===== src/rtl/instr_fetch.sv =====
// -----------------------------------------------------------------------------
// instr_fetch
//
// Single-outstanding-request instruction fetch stage. Issues a request at PC,
// waits for the memory response, holds the instruction until downstream
// accepts it, then loads the next PC supplied by the PC path.
//
// States: StFetch (request out), StHold (instruction presented), StDrop
// (absorbing the response of a flushed request), and StHalt (misaligned PC,
// only when FETCH_ALIGN_CHECK_EN is defined).
//
// Optional feature macro: FETCH_ALIGN_CHECK_EN
//   Defined   : any PC load with PC[1:0] != 0 parks the fetcher in StHalt until
//               a flush to an aligned target or a reset.
//   Undefined : no StHalt; PC[1:0] goes to imem_addr unchecked.
//
// Ports
//   clk          in   clock, rising edge
//   reset        in   asynchronous active-high reset
//   PC           out  current fetch PC
//   PCNew        in   next PC from the PC path, sampled at handoff only
//   flush        in   redirect request, discards in-flight work
//   flush_pc     in   redirect target
//   imem_req     out  instruction memory request
//   imem_addr    out  request address (equals PC)
//   imem_ack     in   memory response strobe
//   imem_rdata   in   instruction word, valid with imem_ack
//   instr_valid  out  instruction presented downstream
//   instr        out  registered instruction
//   instr_pc     out  PC of the presented instruction
//   instr_ready  in   downstream accept
//   fetch_cnt    out  count of handed-off instructions (wraps)
// -----------------------------------------------------------------------------
module instr_fetch #(
    parameter logic [63:0] RESET_PC = 64'h0
) (
    input  logic        clk,
    input  logic        reset,
    output logic [63:0] PC,
    input  logic [63:0] PCNew,
    input  logic        flush,
    input  logic [63:0] flush_pc,
    output logic        imem_req,
    output logic [63:0] imem_addr,
    input  logic        imem_ack,
    input  logic [31:0] imem_rdata,
    output logic        instr_valid,
    output logic [31:0] instr,
    output logic [63:0] instr_pc,
    input  logic        instr_ready,
    output logic [31:0] fetch_cnt
);

`ifdef FETCH_ALIGN_CHECK_EN
    typedef enum logic [1:0] {StFetch, StHold, StDrop, StHalt} state_e;
`else
    typedef enum logic [1:0] {StFetch, StHold, StDrop} state_e;
`endif

    state_e      state_q, state_d;
    logic [63:0] pc_q, pc_d;
    logic [31:0] instr_q, instr_d;
    logic [63:0] instr_pc_q, instr_pc_d;
    logic        instr_valid_q, instr_valid_d;
    logic [31:0] fetch_cnt_q, fetch_cnt_d;

    always_comb begin
        state_d       = state_q;
        pc_d          = pc_q;
        instr_d       = instr_q;
        instr_pc_d    = instr_pc_q;
        instr_valid_d = instr_valid_q;
        fetch_cnt_d   = fetch_cnt_q;

        unique case (state_q)
            StFetch: begin
                if (flush) begin
                    // With a same-cycle ack the request is already retired, so
                    // refetch directly; otherwise its response is still owed.
                    pc_d    = flush_pc;
                    state_d = imem_ack ? StFetch : StDrop;
                end else if (imem_ack) begin
                    instr_d       = imem_rdata;
                    instr_pc_d    = pc_q;
                    instr_valid_d = 1'b1;
                    state_d       = StHold;
                end
            end
            StHold: begin
                // Flush wins over a simultaneous accept: nothing is counted.
                if (flush) begin
                    instr_valid_d = 1'b0;
                    pc_d          = flush_pc;
                    state_d       = StFetch;
                end else if (instr_ready) begin
                    instr_valid_d = 1'b0;
                    pc_d          = PCNew;
                    fetch_cnt_d   = fetch_cnt_q + 32'd1;
                    state_d       = StFetch;
                end
            end
            StDrop: begin
                if (flush) begin
                    pc_d = flush_pc;
                end
                if (imem_ack) begin
                    state_d = StFetch;
                end
            end
`ifdef FETCH_ALIGN_CHECK_EN
            StHalt: begin
                if (flush) begin
                    pc_d    = flush_pc;
                    state_d = StFetch;
                end
            end
`endif
            default: state_d = StFetch;
        endcase

`ifdef FETCH_ALIGN_CHECK_EN
        // PC is always aligned outside StHalt, so a misaligned pc_d can only
        // come from a load in this cycle.
        if (pc_d[1:0] != 2'b00) begin
            state_d       = StHalt;
            instr_valid_d = 1'b0;
        end
`endif
    end

    always_ff @(posedge clk or posedge reset) begin
        if (reset) begin
`ifdef FETCH_ALIGN_CHECK_EN
            state_q <= (RESET_PC[1:0] != 2'b00) ? StHalt : StFetch;
`else
            state_q <= StFetch;
`endif
            pc_q          <= RESET_PC;
            instr_q       <= 32'h0;
            instr_pc_q    <= 64'h0;
            instr_valid_q <= 1'b0;
            fetch_cnt_q   <= 32'h0;
        end else begin
            state_q       <= state_d;
            pc_q          <= pc_d;
            instr_q       <= instr_d;
            instr_pc_q    <= instr_pc_d;
            instr_valid_q <= instr_valid_d;
            fetch_cnt_q   <= fetch_cnt_d;
        end
    end

    // Combinational from state so the first request leaves in the first cycle
    // after reset release; gated by reset since state already reads StFetch.
    assign imem_req    = (state_q == StFetch) && !reset;
    assign imem_addr   = pc_q;
    assign PC          = pc_q;
    assign instr       = instr_q;
    assign instr_pc    = instr_pc_q;
    assign instr_valid = instr_valid_q;
    assign fetch_cnt   = fetch_cnt_q;

endmodule


===== config.mk =====
export PLATFORM = ihp-sg13g2
export DESIGN_NAME = instr_fetch
export DESIGN_NICKNAME = d
export VERILOG_FILES = /design/src/rtl/instr_fetch.sv
export SDC_FILE = /design/constraint.sdc
export NUM_CORES = 1
export LEC_CHECK = 0
export ABC_AREA = 1
export BUFFER_PORTS_ARGS = -buffer_cell sg13g2_buf_2
export CAP_MARGIN = 25
export CORE_UTILIZATION = 30
export DETAILED_ROUTE_END_ITERATION = 16
export PLACE_DENSITY = 0.56
export SLEW_MARGIN = 20
export SYNTH_ARGS = -nofsm -noshare
export SYNTH_HDL_FRONTEND = slang
export SYNTH_SLANG_ARGS = --single-unit

===== constraint.sdc =====
create_clock -name clk -period 8.15 [get_ports clk]
set_input_delay 1.2225 -clock clk [delete_from_list [all_inputs] [get_ports clk]]
set_output_delay 1.2225 -clock clk [all_outputs]
set_load 0.005 [all_outputs]

# Word level (Yosys, flattened, before mapping)
# Cells that the tools add are included.
[word_totals]
register_bits = 195
in_bits = 165
out_inout_bits = 258
[op_classes]
addsub = 1
n_eq_ne = 8
n_mux = 16
bitwise_logic = 1
n_reduce_logical = 11
[op_table]
columns = ["cell", "n"]
rows = [
  ["2-to-1 mux 64 bit", 3],
  ["one-hot mux 64 bit (2 select lines)", 1],
  ["adder 32 x 1 -> 32 bit (second input constant)", 1],
  ["2-to-1 mux 2 bit", 6],
  ["AND reduction 3 bit", 4],
  ["!= test 2 bit (second input constant)", 3],
  ["!= test 3 bit (second input constant)", 2],
  ["one-hot mux 2 bit (3 select lines)", 1],
  ["2-to-1 mux 1 bit", 4],
  ["AND reduction 4 bit", 1],
  ["nonzero test 2 bit", 2],
  ["== test 2 x 1 -> 1 bit (second input constant)", 1],
  ["== test 2 bit (second input constant)", 1],
  ["zero test 2 bit", 1],
  ["!= test 2 x 1 -> 1 bit (second input constant)", 1],
  ["one-hot mux 1 bit (2 select lines)", 1],
  ["OR reduction 2 bit", 1],
  ["logical AND 1 bit", 1],
  ["zero test 1 bit", 1],
  ["NOT 1 bit", 1],
]

# Longest topological paths before layout
[logic_depth]
depth_word = 4
mapped_depth = 11
mapped_depth_nobuf = 10

# Least setup slack after synthesis
# No wires, ideal clock.
[synth_path]
path_type = "input port to output port"
start = "input reset"
end = "output imem_req"
t_arrival_ns = 1.307
path_slack_ns = 5.620
stages = 1
path_buffers = 0
cell_sequence = "nor3_1"
[synth_between]
elab_chain_cells = 2
[synth_rtl]
columns = ["item", "line_no", "source"]
rows = [
  ["from (decl)", "38", "input logic reset,"],
  ["zero test 1 bit", "155", "assign imem_req = (state_q == StFetch) && !reset;"],
  ["logical AND 1 bit", "155", ""],
  ["to (decl)", "43", "output logic imem_req,"],
]
# Every way passes these cells.

# Worst setup path in the final report
[layout_path]
start = "input flush"
end = "register instr_pc_q[54], in the netlist instr_pc[54]"
[layout_between]
elab_chain_cells = 2
[layout_rtl]
columns = ["item", "line_no", "source"]
rows = [
  ["from (decl)", "41", "input logic flush,"],
  ["NOT 1 bit (no line)", "n/a", ""],
  ["AND reduction 3 bit (no line)", "n/a", ""],
  ["to (signal assigned)", "147", "instr_pc_q <= instr_pc_d;"],
  ["to (decl)", "63", "logic [63:0] instr_pc_q, instr_pc_d;"],
]
# Every way passes these cells.
# A chain may end at the register's enable or synchronous reset.

==> impl_results.md <==
* Total Die Area at 69000 um^2
* Die width at 263 um
* Clock Skews at 0.00580 ns
* Worst-Margin Slew at 0.301 ns
* Outcome: finished with violations
* Fmax at 0.354 GHz
* CP cell instances: buf_2, nor2b_1, nor4_1, nand2_1, buf_1, buf_1, buf_1, buf_1, buf_1, buf_1, o21ai_1
* Endpoint, Worst Hold: fetch_cnt[31]$_DFFE_PP0P_
* Failing checks: max-fanout violations
* Number of distinct library cells after synthesis at 23
* Routed length on Metal3 at 17500 um
* Hold_ws at 0.283 ns
* Tap cell count at 0
* Simple-gate share of the synthesized area at 0.123
* Post-CTS sizing at 0
* Pint at 2.95 mW
* Hold Path Origin: fetch_cnt[31]$_DFFE_PP0P_
* Tmin final at 2.83 ns
* Port buffer count at 422
* Critical Path Start Type: input pin
* Cell row count at 59
* Critical Path AT at 3.06 ns
* Combinational Power Share at 0.256
* Vias in the first global route at 7582
* Cell Pwr Density at 189 nW/um^2
* Ys Warns at 1
* Routed length on Metal2 at 21500 um
* Final Slew Violations at 0
* Core ar. at 50600 um^2
* Reg2Reg Launch Point: state_q[1]$_DFFE_PP0P_
* RSZ-0062 raised after global routing: false
* Largest net degree at the start of global routing at 17
* Hold path depth at 1
* Max rail drop VDD at 1.75 mV
* Reg clk slew, reported paths at 0.03 ns
* Die H at 263 um
* Post-CTS setup buffers at 0
* Switch Pwr at 972 uW
* Final setup fails at 0
* Share of layout cells above drive strength 1 at 0.364
* Vias per cell at 5.38
* DR WL Metal4 at 481 um
* FF-to-FF setup slack at 5.91 ns
* Crit Path Category: in2reg
* Most frequent CP cell: buf_1
* Fin cells at 1311
* CTS H-Tree Depth at 5
* Maximum root-to-sink buffer count at 3
* Cell Area, Synth at 15500 um^2
* Io pins at 423
* Sequential share of the synthesized area at 0.614
* Pins over their fanout limit at 1
* Worst Path Required at 8.38 ns
* Sequential share of power at 0.519
* Detailed Place HPWL at 32500 um
* Worst-skew pair later-pin latency at 0.37 ns
* Max-cap violations at 0
* Final worst path period share at 0.347
* Final nets at 1475
* Drt total wl at 39500 um
* Worst Reg-to-Reg Cells at 13
* Initial antenna violation count at 0
* Clk network pwr share at 0.225
* Antenna Nets Post-Route at 0
* Crit path max-delay cell type: nand2_1
* CP Capture Type: register
* Router iterations before antenna repair at 4
* Leakage power at 2000 nW
* Synthesized Nets at 1022
* Vias at 7051
* Switching share of power at 0.248
* First-pass GRT wire length at 57800 um
* Clock Sinks at 195
* Hold Vio Cnt, Final at 0
* Setup TNS at 0 ns
* Critical Path Fanout Max at 8
* Post-synthesis mux area share at 0.0607
* Antenna Cells at 0
* Compound-Gate Fraction of Synth Area at 0.105
* Reg-to-reg critical path endpoint: instr_pc[54]$_DFFE_PP0P_
* Main combinational cell family by area after synthesis: simple AND/OR/NAND/NOR gates
* Total GRT Usage at 0.0734
* CTS tree: built
* Worst min path class: reg2reg
* Initial core utilization at 0.307
* Iteration-0 DRC Markers at 244
* Max incr delay on CP at 0.28 ns
* Flops & latches, synth at 195
* Worst slew margin at 0.880
* Num CTS Buffers at 49
* XOR/XNOR Fraction of Synth Area at 0.0233
* Hold-fix buffers at CTS at 0
* Final Wtd Congestion at 0.603
* WL/cell at 30.1 um
* Area growth syn-to-layout at 33.5%
* Remaining DRCs at 0
* Mean Syn Cell Area at 18.1 um^2
* Root Buffer: buf_8
* Placed cells at 1259
* Mapped Cells at 857
* Total grt overflow at 0
## how the worst max path moves through the flow
stage / cells after the start / startpoint / end / slack, ns
2_1_floorplan: 1 / reset / PC[0]$_DFFE_PP0P_ / 3.41
3_3_place_gp: 11 / flush / instr_pc[44]$_DFFE_PP0P_ / 5.07
3_5_place_dp: 11 / flush / instr_pc[54]$_DFFE_PP0P_ / 4.95
4_1_cts: 11 / flush / instr_pc[54]$_DFFE_PP0P_ / 5.34
5_1_grt: 11 / flush / instr_pc[54]$_DFFE_PP0P_ / 5.14
6_report: 11 / flush / instr_pc[54]$_DFFE_PP0P_ / 5.32
## critical path, delay by kind of cell
family	cells	cell delay [ns]
and+or+nand+nor	3	0.62
AOI/OAI and AO/OA	1	0.10
buffers and inverters	7	1.11
## cells in the mapped netlist, drive strengths merged
| cell | instances | share of area |
|---|---|---|
| and3 | 1 | 0.00082 |
| nor4 | 1 | 0.00070 |
| dfrbpq | 195 | 0.61 |
| mux2 | 52 | 0.061 |
| inv | 63 | 0.022 |
| nor3 | 7 | 0.0050 |
| xor2 | 7 | 0.0065 |
| and2 | 2 | 0.0012 |
| nand2b | 65 | 0.038 |
| o21ai | 110 | 0.064 |
| nor2b | 9 | 0.0055 |
| nand3 | 4 | 0.0023 |
| nand2 | 60 | 0.028 |
| a21oi | 69 | 0.040 |
| nand4 | 9 | 0.0063 |
| nor2 | 75 | 0.035 |
| xnor2 | 18 | 0.017 |
| buf | 109 | 0.051 |
| a21o | 1 | 0.00082 |
## kinds of logic after synthesis
family          after synthesis
simple gates                233
flops                       195
compound gates              180
buf+inv                     172
mux                          52
xor+xnor                     25
## per-stage QoR
stage	worst slack, ns	utilization	power (mW)	cell area (um^2)
after floorplan	3.41	-	2.50	15500
after global placement	5.07	0.380	3.06	19200
after detailed placement	4.95	0.380	3.07	19200
after CTS	5.34	0.410	3.97	20800
after global routing	5.14	0.410	4.14	20800
final	5.32	0.410	3.92	20800
## cells in the final DEF (no fill, tap or decap), types with 2 or more instances in the layout
master    Yosys  final
buf_8         0     33
o21ai_1     110    110
and2_1        2      2
nand2_1      58     58
nand3_1       4      4
inv_1        63     66
dfrbpq_1    195    195
nor3_1        5      5
xor2_1        7      7
nor2_1       74     74
a21oi_1      69     69
nand2b_1     65     65
buf_16        0     16
nand4_1       9      9
xnor2_1      18     18
mux2_1       52     52
nor2b_1       8      8
buf_2         0    422
nand2_2       2      2
buf_1       109     89
nor3_2        2      2
## flip-flops by register name, summed over array words and instances (netlist names)
signal and cells:
PC 64, instr 32, fetch_cnt 32, state_q 2, instr_pc 64, instr_valid 1
## layout make-up
| cell class | count | area (um^2) |
|---|---|---|
| Clock buffer | 49 | 1500 |
| Multi-Input combinational cell | 490 | 4860 |
| Clock inverter | 3 | 16.3 |
| Fill cell | 3172 | 29900 |
| Sequential cell | 195 | 9550 |
| Timing Repair Buffer | 511 | 4470 |
| Inverter | 63 | 343 |
## power groups by stage
stage / registers, mW / logic, mW / clock network (mW)
finish: 2.04 / 1.00 / 0.883
global route: 2.08 / 1.11 / 0.942
CTS: 2.05 / 1.02 / 0.901
detailed placement: 2.05 / 1.02 / 0
global placement: 2.05 / 1.01 / 0
floorplan: 2.01 / 0.490 / 0
## metal layers
layer	GRT usage	vias up	share of wire
Metal2	0.180	3196	0.54
Metal4	0	0	0.012
Metal5	0	-	0
Metal1	-	3799	-
Metal3	0.120	56	0.44
(Power assumes the default switching activity.)
